File: src/rtl/register_pkg.sv
// Shared helpers for the register pipe: occupancy width, stage record type
// and the transfer classification used by the occupancy counter.
`ifndef REGISTER_PKG_SV
`define REGISTER_PKG_SV

// Stage record {valid, data}; W is the data width in bits.
`define REGISTER_STAGE_REC(W) struct packed { logic valid; logic [(W)-1:0] data; }

package register_pkg;

    localparam int DEFAULT_NB_BITS   = 32;
    localparam int DEFAULT_NB_STAGES = 3;

    // Bits needed to count 0..n valid stages.
    function automatic int occ_width(input int n);
        return $clog2(n + 1);
    endfunction

    // Encoded as {input accept, output transfer}.
    typedef enum logic [1:0] {
        XFER_NONE = 2'b00,
        XFER_OUT  = 2'b01,
        XFER_IN   = 2'b10,
        XFER_BOTH = 2'b11
    } xfer_e;

endpackage

`endif

File: src/rtl/register_pipe_if.sv
// Producer/consumer handshake bundle of the register pipe; master drives the
// pipe inputs, slave is the pipe itself.
interface register_pipe_if #(
    parameter int nb_bits   = 32,
    parameter int nb_stages = 3
) ();

    localparam int OCC_W = register_pkg::occ_width(nb_stages);

    logic [nb_bits-1:0] data_i;
    logic               valid_i;
    logic               ready_o;
    logic               flush_i;
    logic [nb_bits-1:0] data_o;
    logic               valid_o;
    logic               ready_i;
    logic [OCC_W-1:0]   occupancy_o;

    modport master (
        output data_i,
        output valid_i,
        output flush_i,
        output ready_i,
        input  ready_o,
        input  data_o,
        input  valid_o,
        input  occupancy_o
    );

    modport slave (
        input  data_i,
        input  valid_i,
        input  flush_i,
        input  ready_i,
        output ready_o,
        output data_o,
        output valid_o,
        output occupancy_o
    );

endinterface

File: src/rtl/register_stage.sv
// One pipeline slot: loads {valid, data} when enabled; clear drops the valid
// bit only and wins over a load in the same cycle.
module register_stage #(
    parameter int nb_bits = 32
) (
    input  logic               clock_i,
    input  logic               resetb_i,
    input  logic               enable_i,
    input  logic               clear_i,
    input  logic               valid_i,
    input  logic [nb_bits-1:0] data_i,
    output logic               valid_o,
    output logic [nb_bits-1:0] data_o
);

    logic               valid_reg;
    logic [nb_bits-1:0] data_reg;

    always_ff @(posedge clock_i or negedge resetb_i) begin
        if (!resetb_i) begin
            valid_reg <= 1'b0;
        end else if (clear_i) begin
            valid_reg <= 1'b0;
        end else if (enable_i) begin
            valid_reg <= valid_i;
        end
    end

    // Data is frozen on clear so a flushed beat never overwrites the slot.
    always_ff @(posedge clock_i or negedge resetb_i) begin
        if (!resetb_i) begin
            data_reg <= '0;
        end else if (enable_i && !clear_i) begin
            data_reg <= data_i;
        end
    end

    assign valid_o = valid_reg;
    assign data_o  = data_reg;

endmodule

File: src/rtl/register_pipe.sv
// Multi-stage valid/ready pipeline register with bubble collapsing,
// back-pressure, synchronous flush and a registered occupancy count.
module register_pipe
    import register_pkg::*;
#(
    parameter int nb_bits   = DEFAULT_NB_BITS,
    parameter int nb_stages = DEFAULT_NB_STAGES
) (
    input  logic          clock_i,
    input  logic          resetb_i,
    register_pipe_if.slave bus
);

    localparam int LAST  = nb_stages - 1;
    localparam int OCC_W = occ_width(nb_stages);

    typedef `REGISTER_STAGE_REC(nb_bits) stage_t;

    stage_t             stage_in  [nb_stages];
    stage_t             stage_out [nb_stages];
    logic [nb_stages-1:0] stage_valid;
    logic [nb_bits-1:0] stage_data [nb_stages];
    logic [nb_stages-1:0] adv;

    logic               accept;
    logic               transfer;
    xfer_e              xfer;
    logic [OCC_W-1:0]   count_reg;
    logic [OCC_W-1:0]   count_next;

    // A stage moves when it is empty or its successor moves, so bubbles fill
    // even while the output is stalled.
    always_comb begin
        adv       = '0;
        adv[LAST] = !stage_valid[LAST] || bus.ready_i;
        for (int k = LAST - 1; k >= 0; k--) begin
            adv[k] = !stage_valid[k] || adv[k+1];
        end
    end

    genvar gi;
    generate
        for (gi = 0; gi < nb_stages; gi++) begin : g_stage
            if (gi == 0) begin : g_head
                assign stage_in[gi] = {bus.valid_i, bus.data_i};
            end else begin : g_body
                assign stage_in[gi] = stage_out[gi-1];
            end

            register_stage #(
                .nb_bits (nb_bits)
            ) u_stage (
                .clock_i  (clock_i),
                .resetb_i (resetb_i),
                .enable_i (adv[gi]),
                .clear_i  (bus.flush_i),
                .valid_i  (stage_in[gi].valid),
                .data_i   (stage_in[gi].data),
                .valid_o  (stage_valid[gi]),
                .data_o   (stage_data[gi])
            );

            assign stage_out[gi] = {stage_valid[gi], stage_data[gi]};
        end
    endgenerate

    assign accept   = bus.valid_i && adv[0];
    assign transfer = stage_out[LAST].valid && bus.ready_i;
    assign xfer     = xfer_e'({accept, transfer});

    always_comb begin
        count_next = count_reg;
        if (bus.flush_i) begin
            count_next = '0;
        end else begin
            unique case (xfer)
                XFER_IN:  count_next = count_reg + OCC_W'(1);
                XFER_OUT: count_next = count_reg - OCC_W'(1);
                default:  count_next = count_reg;
            endcase
        end
    end

    always_ff @(posedge clock_i or negedge resetb_i) begin
        if (!resetb_i) begin
            count_reg <= '0;
        end else begin
            count_reg <= count_next;
        end
    end

    assign bus.ready_o     = adv[0];
    assign bus.valid_o     = stage_out[LAST].valid;
    assign bus.data_o      = stage_out[LAST].data;
    assign bus.occupancy_o = count_reg;

endmodule

File: src/flat_wrapper.sv
// flat-port wrapper written by rule: the top's interface ports become plain ports
module register_pipe_flat import register_pkg::*;
#(
    parameter int nb_bits   = DEFAULT_NB_BITS,
    parameter int nb_stages = DEFAULT_NB_STAGES
)
  (clock_i, resetb_i, bus_data_i, bus_valid_i, bus_flush_i, bus_ready_i, bus_ready_o, bus_data_o, bus_valid_o, bus_occupancy_o);
  register_pipe_if #(.nb_bits(nb_bits), .nb_stages(nb_stages)) bus_i ();
  input  logic clock_i;
  input  logic resetb_i;
  input wire logic [$bits(bus_i.data_i)-1:0] bus_data_i;
  input wire logic [$bits(bus_i.valid_i)-1:0] bus_valid_i;
  input wire logic [$bits(bus_i.flush_i)-1:0] bus_flush_i;
  input wire logic [$bits(bus_i.ready_i)-1:0] bus_ready_i;
  output wire logic [$bits(bus_i.ready_o)-1:0] bus_ready_o;
  output wire logic [$bits(bus_i.data_o)-1:0] bus_data_o;
  output wire logic [$bits(bus_i.valid_o)-1:0] bus_valid_o;
  output wire logic [$bits(bus_i.occupancy_o)-1:0] bus_occupancy_o;
  assign bus_i.data_i = bus_data_i;
  assign bus_i.valid_i = bus_valid_i;
  assign bus_i.flush_i = bus_flush_i;
  assign bus_i.ready_i = bus_ready_i;
  assign bus_ready_o = bus_i.ready_o;
  assign bus_data_o = bus_i.data_o;
  assign bus_valid_o = bus_i.valid_o;
  assign bus_occupancy_o = bus_i.occupancy_o;
  register_pipe #(.nb_bits(nb_bits), .nb_stages(nb_stages)) u_core (.clock_i(clock_i), .resetb_i(resetb_i), .bus(bus_i));
endmodule
File: config.mk
export PLATFORM = ihp-sg13g2
export DESIGN_NAME = register_pipe_flat
export DESIGN_NICKNAME = d
export VERILOG_FILES = /design/src/rtl/register_pkg.sv /design/src/rtl/register_pipe_if.sv /design/src/rtl/register_stage.sv /design/src/rtl/register_pipe.sv /design/src/flat_wrapper.sv
export SDC_FILE = /design/constraint.sdc
export NUM_CORES = 1
export LEC_CHECK = 0
export BUFFER_PORTS_ARGS = -buffer_cell sg13g2_buf_2
export CAP_MARGIN = 25
export CORE_UTILIZATION = 30
export DETAILED_ROUTE_END_ITERATION = 8
export GPL_TIMING_DRIVEN = 0
export PLACE_DENSITY = 0.55
export SETUP_SLACK_MARGIN = 0.02
export SLEW_MARGIN = 10
export SYNTH_ARGS = -nofsm -noshare
export SYNTH_HDL_FRONTEND = slang
export SYNTH_SLANG_ARGS = --single-unit
export TNS_END_PERCENT = 1
File: constraint.sdc
create_clock -name clock_i -period 1.5 [get_ports clock_i]
set_input_delay 0.375 -clock clock_i [delete_from_list [all_inputs] [get_ports clock_i]]
set_output_delay 0.375 -clock clock_i [all_outputs]
set_load 0.01 [all_outputs]
# == After elaboration in Yosys (flattened, before gate mapping) ==
# Index checks and enable logic that the tools add are counted.
# totals
reg_bits,101
latchBits,0
ramBits,0
mem_bits_ro,0
in_bits,37
out_inout_bits,36
wordCells,35
memories,0
# classes
n_addsub,2
multipliers,0
div_mod_pow,0
order_cmp,0
n_eq_ne,2
shift,0
muxes,8
bitwise_logic,0
n_reduce_logical,16
# op_table
cell,count
two-way mux 1 bit,6
nonzero test 2 bit,3
logical AND 1 bit,5
logical NOT 1 bit,4
case mux 2 bit (2 select lines),1
logical OR 1 bit,3
nonzero test 3 bit,1
"adder 2 x 1 -> 2 bit, second input constant",1
"== test 2 x 1 -> 1 bit, second input constant",1
"== test 2 bit, second input constant",1
two-way mux 2 bit,1
"subtractor 2 x 1 -> 2 bit, second input constant",1

# == Depth between registers and ports, before layout ==
# Gate-level depths: netlist (run 1).
# logic_depth
depth_word,8
ltp_mapped,5
depth_no_buf,3

# == Hierarchy ==
# Synthesis (run 1) repeated with hierarchy kept, for this count alone.
# unflattened
hier_cells,244
area_unflattened_um2,7529.8
# modules_own_cells
mod,n_inst,cells_per_inst,area_per_inst_um2,seq_area_each_um2
register_stage,3,73,2398.6,1616.6
register_pipe,1,25,333.8,98.0

# == Worst setup path before layout (run 1) ==
# Ideal clock, no wire load.
# synth_path
kind,in2reg
from,input bus_ready_i
to,register u_core.g_stage[1].u_stage.data_reg[10]
setup_time_ps,122
arrival_ps,932
required_time_ps,1378
path_slack_ps,446
stages,5
n_path_buf,2
path_cell_list,nor2b_2 -> a21o_1 -> buf_8 -> buf_16 -> mux2_1
# synth_via
elab_chain_len,3
# synth_rtl
item,line_no,rtl
from (decl),flat_wrapper.sv:14,input wire logic [$bits(bus_i.ready_i)-1:0] bus_ready_i;
logical OR 1 bit,register_pipe.sv:35,adv[LAST] = !stage_valid[LAST] || bus.ready_i;
logical OR 1 bit,register_pipe.sv:37,adv[k] = !stage_valid[k] || adv[k+1];
logical AND 1 bit,register_stage.sv:33,end else if (enable_i && !clear_i) begin
to (signal assigned),register_stage.sv:34,data_reg <= data_i;
to (decl),register_stage.sv:17,logic [nb_bits-1:0] data_reg;
# No other way between the ends.
# A chain may end at the register's enable or synchronous reset.

# == Worst setup path in the final report (run 1) ==
# layout_path
from,register u_core.g_stage[2].u_stage.valid_reg
to,register u_core.g_stage[1].u_stage.data_reg[29]
# layout_via
elab_chain_len,4
# layout_rtl
item,line_no,rtl
from (decl),register_stage.sv:16,logic valid_reg;
from (signal assigned),register_stage.sv:25,valid_reg <= valid_i;
logical NOT 1 bit,register_pipe.sv:35,
logical OR 1 bit,register_pipe.sv:35,
logical OR 1 bit,register_pipe.sv:37,
logical AND 1 bit,register_stage.sv:33,
# No other way between the ends.

==> results of run 1 <==
layer usage:
layer	vias up	GRT usage	wire, um
Metal3	2	0.0842	5770
Metal2	986	0.113	6510
Metal5	-	0	0
Metal1	1178	-	-
Metal4	0	0	3
Yosys cell counts:
cell type  instances  area, um2
a21o_1             2       25.4
nor2_2             1       10.9
dfrbpq_1         101       4950
nand3b_1           1       12.7
nor2_1             5       36.3
o21ai_1            2       18.1
nand2b_1           2       18.1
a221oi_1           2       29.0
a21oi_1            3       27.2
nor2b_1            3       27.2
buf_16             3        136
mux2_2             2       39.9
and2_1             2       18.1
a21oi_2            1       14.5
buf_2              1       9.07
mux2_1            95       1720
nand2_1            2       14.5
and3_1             1       12.7
inv_1              1       5.44
nor2b_2            1       12.7
buf_8              7        165
where the power goes:
group / switching (mW) / internal (mW)
Clock: 0.802 / 1.62
Sequential: 0.129 / 4.08
Combinational: 0.233 / 0.384
Total: 1.16 / 6.08
sequential cells by signal, summed over array words and instances (netlist names):
register	cells
u_core.bus.occupancy_o	2
u_core.g_stage.u_stage.data_o	96
u_core.g_stage.u_stage.valid_o	3
critical path: stages, from the launching register on:
cell and delay (ns):
dfrbpq_1 0.22, nor2b_2 0.20, a21o_1 0.16, buf_8 0.10
buf_16 0.08, buf_1 0.24, mux2_1 0.22
cell families (layout without fill, tap and decap cells):
kind of cell           Yosys count  in the layout  synth area share
DFF                            101            101             0.677
muxes                           97             97             0.241
and+or+nand+nor                 18             18            0.0224
buffers and inverters           12            137            0.0432
AOI/OAI and AO/OA               10             10            0.0156
area by class of cell:
class | instances | area, um2
Sequential cell | 101 | 4950
Fill cell | 1392 | 14600
Inverter | 1 | 5.44
Timing Repair Buffer | 97 | 833
Multi-Input combinational cell | 125 | 2040
Clock buffer | 17 | 749
Buffer | 11 | 310
Clock inverter | 11 | 59.9
final timing paths:
| path | startpoint | endpoint | cells past startpoint |
|---|---|---|---|
| worst max-delay path | u_core.g_stage[2].u_stage.valid_o | u_core.g_stage[1].u_stage.data_o[29] | 6 |
| worst min-delay path | bus_flush_i | u_core.g_stage[1].u_stage.valid_o | 2 |
| worst max register to register | u_core.g_stage[2].u_stage.valid_o | u_core.g_stage[1].u_stage.data_o[29] | 6 |
| worst min register to register | u_core.g_stage[0].u_stage.valid_o | u_core.g_stage[1].u_stage.valid_o | 2 |
| max in group asynchronous | resetb_i | u_core.g_stage[0].u_stage.data_o[13] | 4 |
| min in group asynchronous | resetb_i | u_core.g_stage[2].u_stage.data_o[8] | 2 |
==> run_results.csv, run 1 <==
group,metric,value,unit
clock_tree,cts-root-buf,"buf_8",
clock_tree,clk_path_buf_depth,2,
synthesis,ys_warn_count,1,
final_layout,nNetsFinal,391,
job,cap_violations,0,
floorplanning,initial_utilization,0.311,
floorplanning,die_w,191,um
synthesis,avgSynthCellArea,30.7,um2
final_layout,final_util,0.380,
critical_path,crit_required,1.68,ns
worst_hold_path,hp-class,"in -> reg",
timing,drv_fanout,1,
grt,grt_pass1_wl,18.7,mm
critical_path,cp-end-kind,"flip-flop",
timing,period_share,0.899,
clock_tree,cts_hold_buf,0,
timing,setup_slack,0.152,ns
timing,holdWs,0.197,ns
drt,drc,0,
clock_tree,numCtsBuffers,17,
place,numPortBuffers,71,
place,dpl.hpwl,8.96,mm
run_status,status,"complete, but fails checks",
synthesis,ys_seq_elements,101,
grt,grt_max_degree,17,
critical_path,worstPathMaxFanout,8,
drt,routed_wl,12.3,mm
floorplanning,dieArea,36500,um2
timing,rsz0062_at_grt,"false",
floorplanning,num_tap_cells,0,
final_layout,fin_cells,363,
drt,vias,2166,
critical_path,critPathArrivalTime,1.53,ns
grt,grt_pass1_vias,2530,
power_and_ir_drop,ir_drop,5060,uV
grt,grtUsageTotal,0.0486,
timing,tightest_slew,0.299,ns
synthesis,synthDistinctLibCells,21,
power_and_ir_drop,power,7.25,mW
drt,drt_iter0_drc,97,
drt,wire_per_inst,33.8,um
clock_tree,clock_sinks,101,
timing,setup_viol,0,
clock_tree,cts_tree,"done",
place,post-place-ws,-0.129,ns
power_and_ir_drop,p_per_area,810,nW/um2
critical_path,rrSetupSlack,0.15,ns
clock_tree,clkLatencyLatePin,0.30,ns
place,dpl_cell_area,8140,um2
power_and_ir_drop,leakage,988,nW
timing,fin_tns_setup,0,ns
drt,vias_per_cell,5.97,
timing,relSlewSlack,0.881,
timing,finClkSkew,0.00482,ns
critical_path,crit_path_start_kind,"flip-flop",
clock_tree,h-tree-depth,4,
final_layout,final_common_cell,"dfrbpq_1",
final_layout,layout_common_cells,"101 x dfrbpq_1, 95 x mux2_1, 72 x buf_2, 26 x buf_1, 19 x buf_16",
synthesis,syn_area,7300,um2
timing,final_hold_viol_count,0,
grt,antenna_found_initial,0,
synthesis,synth.yosys.seq_area_share,0.677,
run_status,failed_checks,"fanout limit",
synthesis,syn-num-nets,275,
floorplanning,rows,40,
clock_tree,clkTransAtPathRegs,0.03,ns
final_layout,final_area,8950,um2
place,routabilityCongestion,0.488,
clock_tree,cts_resized,0,
place,dp.cells,335,
timing,slew_violations,0,
drt,ant_nets,0,
floorplanning,ioPinCount,73,
synthesis,synth_cells,238,
grt,grt_overflow_total,0,
final_layout,drive_above_1_share,0.287,
final_layout,num_antenna_cells,0,
timing,fin_crit,1.35,ns
timing,fmax,0.742,GHz
floorplanning,core,23500,um2
final_layout,area_growth,22.5,%
critical_path,path_class,"reg -> reg",
drt,first_pass_iters,4,
floorplanning,die_h,191,um
clock_tree,cts_setup_buffers,0,
No activity file was read; power rests on OpenSTA's default activity.
==> run 2, diff against run 1 <==
- CORE_UTILIZATION: 30 -> 57
- PLACE_DENSITY: 0.55 -> 0.9
- RECOVER_POWER: default -> 100
==> run_results.csv, run 2 (synthesis gave the netlist of run 1 again) <==
group,metric,value,unit
final_layout,largest_reg_flops,96,
drt,vias_per_cell,6.04,
clock_tree,clk_path_buf_depth,2,
final_layout,nNetsFinal,392,
clock_tree,cts_hold_buf,0,
timing,drv_fanout,1,
grt,grt_overflow_total,0,
critical_path,worstPathMaxFanout,6,
run_status,status,"complete, but fails checks",
grt,antenna_found_initial,0,
power_and_ir_drop,leakage,306,nW
grt,grtUsageTotal,0.0751,
drt,ant_nets,0,
final_layout,drive_above_1_share,0.168,
floorplanning,ioPinCount,73,
place,routabilityCongestion,0.489,
final_layout,layout_common_cells,"101 x dfrbpq_1, 95 x mux2_1, 70 x buf_1, 35 x buf_2, 17 x buf_8",
timing,slew_violations,0,
clock_tree,clkTransAtPathRegs,0.04,ns
grt,grt_pass1_vias,2535,
timing,final_hold_viol_count,0,
drt,routed_wl,11.5,mm
timing,setup_viol,0,
place,numPortBuffers,71,
final_layout,nFillCells,551,
critical_path,crit_required,1.12,ns
timing,tightest_slew,0.256,ns
drt,wire_per_inst,31.5,um
timing,fmax,0.740,GHz
timing,setup_slack,0.149,ns
power_and_ir_drop,p_per_area,742,nW/um2
floorplanning,core,12400,um2
floorplanning,initial_utilization,0.591,
clock_tree,cts-root-buf,"buf_4",
clock_tree,cts_resized,0,
floorplanning,die_h,148,um
timing,relSlewSlack,0.898,
timing,finClkSkew,0.00519,ns
place,dpl.hpwl,8.73,mm
clock_tree,cts_tree,"done",
critical_path,path_class,"reg -> out",
critical_path,crit_path_start_kind,"flip-flop",
final_layout,num_antenna_cells,0,
floorplanning,dieArea,22000,um2
timing,period_share,0.901,
final_layout,final_common_cell,"dfrbpq_1",
drt,drc,0,
clock_tree,numCtsBuffers,17,
place,dp.cells,336,
critical_path,critPathArrivalTime,0.98,ns
job,cap_violations,0,
timing,holdWs,0.179,ns
critical_path,cp-end-kind,"output port",
grt,grt_pass1_wl,17.9,mm
run_status,failed_checks,"fanout limit",
drt,vias,2199,
final_layout,area_growth,15.4,%
power_and_ir_drop,ir_drop,6190,uV
worst_hold_path,hp-class,"in -> reg",
clock_tree,clkLatencyLatePin,0.34,ns
timing,rsz0062_at_grt,"false",
grt,grt_max_degree,17,
place,post-place-ws,-0.0590,ns
final_layout,fin_cells,364,
floorplanning,num_tap_cells,0,
clock_tree,clock_sinks,101,
clock_tree,h-tree-depth,4,
power_and_ir_drop,power,6.25,mW
drt,drt_iter0_drc,116,
drt,first_pass_iters,4,
clock_tree,cts_setup_buffers,0,
timing,fin_crit,1.35,ns
floorplanning,rows,29,
floorplanning,die_w,148,um
==> run 2: path summary, 6_finish.rpt <==
| check | startpoint | to | slack (ns) | depth (start not counted) |
|---|---|---|---|---|
| max | u_core.g_stage[2].u_stage.valid_o | bus_ready_o | 0.15 | 3 |
| min | bus_flush_i | u_core.g_stage[2].u_stage.valid_o | 0.18 | 2 |
| max reg2reg | u_core.g_stage[2].u_stage.valid_o | u_core.g_stage[1].u_stage.data_o[26] | 0.16 | 6 |
| min reg2reg | u_core.g_stage[0].u_stage.valid_o | u_core.g_stage[1].u_stage.valid_o | 0.30 | 2 |
| max in group asynchronous | resetb_i | u_core.g_stage[1].u_stage.data_o[23] | 0.41 | 5 |
| min in group asynchronous | resetb_i | u_core.g_stage[2].u_stage.data_o[4] | 0.42 | 2 |
==> run 2: cell type report <==
cell class,count,area (um2),area share
Buffer,11,212,0.0252
Clock buffer,17,392,0.0465
Clock inverter,11,59.9,0.00710
Inverter,1,5.44,0.000646
Multi-Input combinational cell,125,2040,0.242
Sequential cell,101,4950,0.587
Timing Repair Buffer,98,773,0.0917
==> run 2: worst max-delay path, stage by stage (launching register included) <==
cell	delay (ns)
dfrbpq_1	0.23
nor2b_2	0.21
nand2_1	0.10
buf_1	0.10
==> run 2: per-layer routing <==
metal,routed length [um],vias up,GRT usage
Metal5,0,-,0
Metal2,6780,989,0.206
Metal3,4520,40,0.106
Metal1,-,1170,-
Metal4,173,0,0
==> run 2: metrics by stage <==
stage                     setup TNS, ns  area (um2)   util
final                                 0        8430  0.682
after floorplan                       0        7300      -
after global routing                  0        8430  0.682
after CTS                             0        8600  0.695
after global placement           -28.26        7950  0.643
after detailed placement          -1.34        8140  0.659
==> run 2: power by group <==
group / total [mW] / internal (mW) / switching [mW]
sequential: 4.21 / 4.07 / 0.135
combinational: 0.566 / 0.334 / 0.232
clock: 1.48 / 0.827 / 0.655
total: 6.25 / 5.23 / 1.02
==> run 3, diff against run 2 <==
- PLACE_DENSITY: 0.9 -> 0.83
==> run_results.csv, run 3 (synthesis gave the netlist of run 1 again) <==
group,metric,value,unit
run_status,status,"complete, but fails checks",
run_status,failed_checks,"fanout limit",
final_layout,final_area,8420,um2
power_and_ir_drop,ir_drop,8810,uV
drt,drt_iter0_drc,77,
critical_path,cp_slowest_cell,"dfrbpq_1",
clock_tree,clock_sinks,101,
clock_tree,cts_resized,0,
timing,fmax,0.742,GHz
clock_tree,h-tree-depth,4,
critical_path,startpoint,"u_core.g_stage[2].u_stage.valid_o",
final_layout,nNetsFinal,391,
final_layout,largest_reg_flops,96,
critical_path,max_stage_delay,0.23,ns
place,dpl_cell_area,8140,um2
drt,vias_per_cell,6.09,
worst_hold_path,hp-start,"bus_data_i[9]",
final_layout,area_growth,15.3,%
grt,grt_pass1_wl,18.0,mm
power_and_ir_drop,leakage,307,nW
timing,relSlewSlack,0.891,
floorplanning,ioPinCount,73,
critical_path,r2r-start,"u_core.g_stage[2].u_stage.valid_o",
critical_path,cp_num_cells,3,
critical_path,cp-end-kind,"output port",
grt,grt_pass1_vias,2553,
clock_tree,cts-root-buf,"buf_4",
timing,finClkSkew,0.00225,ns
timing,drv_fanout,1,
final_layout,layout_common_cells,"101 x dfrbpq_1, 95 x mux2_1, 69 x buf_1, 35 x buf_2, 17 x buf_8",
grt,antenna_found_initial,0,
timing,rsz0062_at_grt,"false",
drt,wire_per_inst,31.0,um
worst_hold_path,hp-class,"in -> reg",
clock_tree,clkLatencyLatePin,0.33,ns
place,numPortBuffers,71,
timing,tightest_slew,0.274,ns
critical_path,crit_path_start_kind,"flip-flop",
final_layout,drive_above_1_share,0.168,
job,cap_violations,0,
critical_path,reg2reg_depth,6,
floorplanning,die_w,148,um
place,routabilityCongestion,0.522,
clock_tree,numCtsBuffers,17,
clock_tree,cts_setup_buffers,0,
critical_path,worstPathMaxFanout,6,
grt,grt_max_degree,17,
timing,final_hold_viol_count,0,
floorplanning,dieArea,22000,um2
critical_path,path_class,"reg -> out",
place,dpl.hpwl,8.71,mm
clock_tree,cts_tree,"done",
timing,slew_violations,0,
grt,grt_overflow_total,0,
floorplanning,initial_utilization,0.591,
drt,ant_nets,0,
critical_path,crit_chain,"nor2b_2, nand2_1, buf_1",
floorplanning,die_h,148,um
timing,setup_viol,0,
critical_path,critPathArrivalTime,0.97,ns
timing,fin_crit,1.35,ns
floorplanning,num_tap_cells,0,
timing,period_share,0.899,
clock_tree,clkTransAtPathRegs,0.04,ns
drt,vias,2210,
drt,drc,0,
final_layout,final_common_cell,"dfrbpq_1",
floorplanning,core,12400,um2
critical_path,path_delay_family,"simple AND/OR/NAND/NOR gates",
critical_path,crit_required,1.12,ns
worst_hold_path,hold_depth,2,
critical_path,crit_buf_inv,1,
clock_tree,cts_hold_buf,0,
timing,holdWs,0.230,ns
floorplanning,rows,29,
power_and_ir_drop,p_per_area,741,nW/um2
drt,routed_wl,11.3,mm
final_layout,nFillCells,552,
final_layout,num_antenna_cells,0,
drt,first_pass_iters,4,
grt,grtUsageTotal,0.0746,
clock_tree,clk_path_buf_depth,2,
-- run 3: metrics by stage --
stage	total power, mW	worst slack, ns	TNS (ns)	instances	util
after CTS	6.35	0.142	0	363	0.695
after detailed placement	4.88	-0.0636	-1.23	335	0.658
after global placement	4.83	-0.321	-29.59	309	0.643
after floorplan	4.56	0.446	0	238	-
after global routing	6.47	0.0472	0	363	0.681
final	6.24	0.152	0	363	0.681
-- run 3: area by class of cell --
| type | count | area, um2 | area share |
|---|---|---|---|
| clock inverters | 11 | 59.9 | 0.00711 |
| multi-input cells | 125 | 2040 | 0.242 |
| clock buffers | 17 | 392 | 0.0465 |
| flip-flops and latches | 101 | 4950 | 0.587 |
| plain buffers | 11 | 212 | 0.0252 |
| inverters | 1 | 5.44 | 0.000646 |
| repair buffers | 97 | 766 | 0.0909 |
-- run 3: final timing paths --
path                                                   endpoint  slack (ns)
setup / recovery                                    bus_ready_o        0.15
min in group asynchronous   u_core.g_stage[2].u_stage.data_o[7]        0.43
hold / removal              u_core.g_stage[0].u_stage.data_o[9]        0.23
setup reg to reg           u_core.g_stage[1].u_stage.data_o[30]        0.16
hold reg to reg               u_core.g_stage[1].u_stage.valid_o        0.31
max in group asynchronous   u_core.g_stage[0].u_stage.data_o[3]        0.27
-- run 3: power breakdown --
part,total (mW),internal (mW),switching (mW)
logic,0.568,0.334,0.234
clock network,1.47,0.826,0.643
registers,4.20,4.07,0.131
-- run 3: metal layers --
layer	routed length [um]	GRT usage	part of all wire	up-vias
Metal3	4860	0.115	0.43	8
Metal5	0	0	0	-
Metal1	-	-	-	1169
Metal2	6380	0.192	0.57	1033
Metal4	14	0	0.0012	0
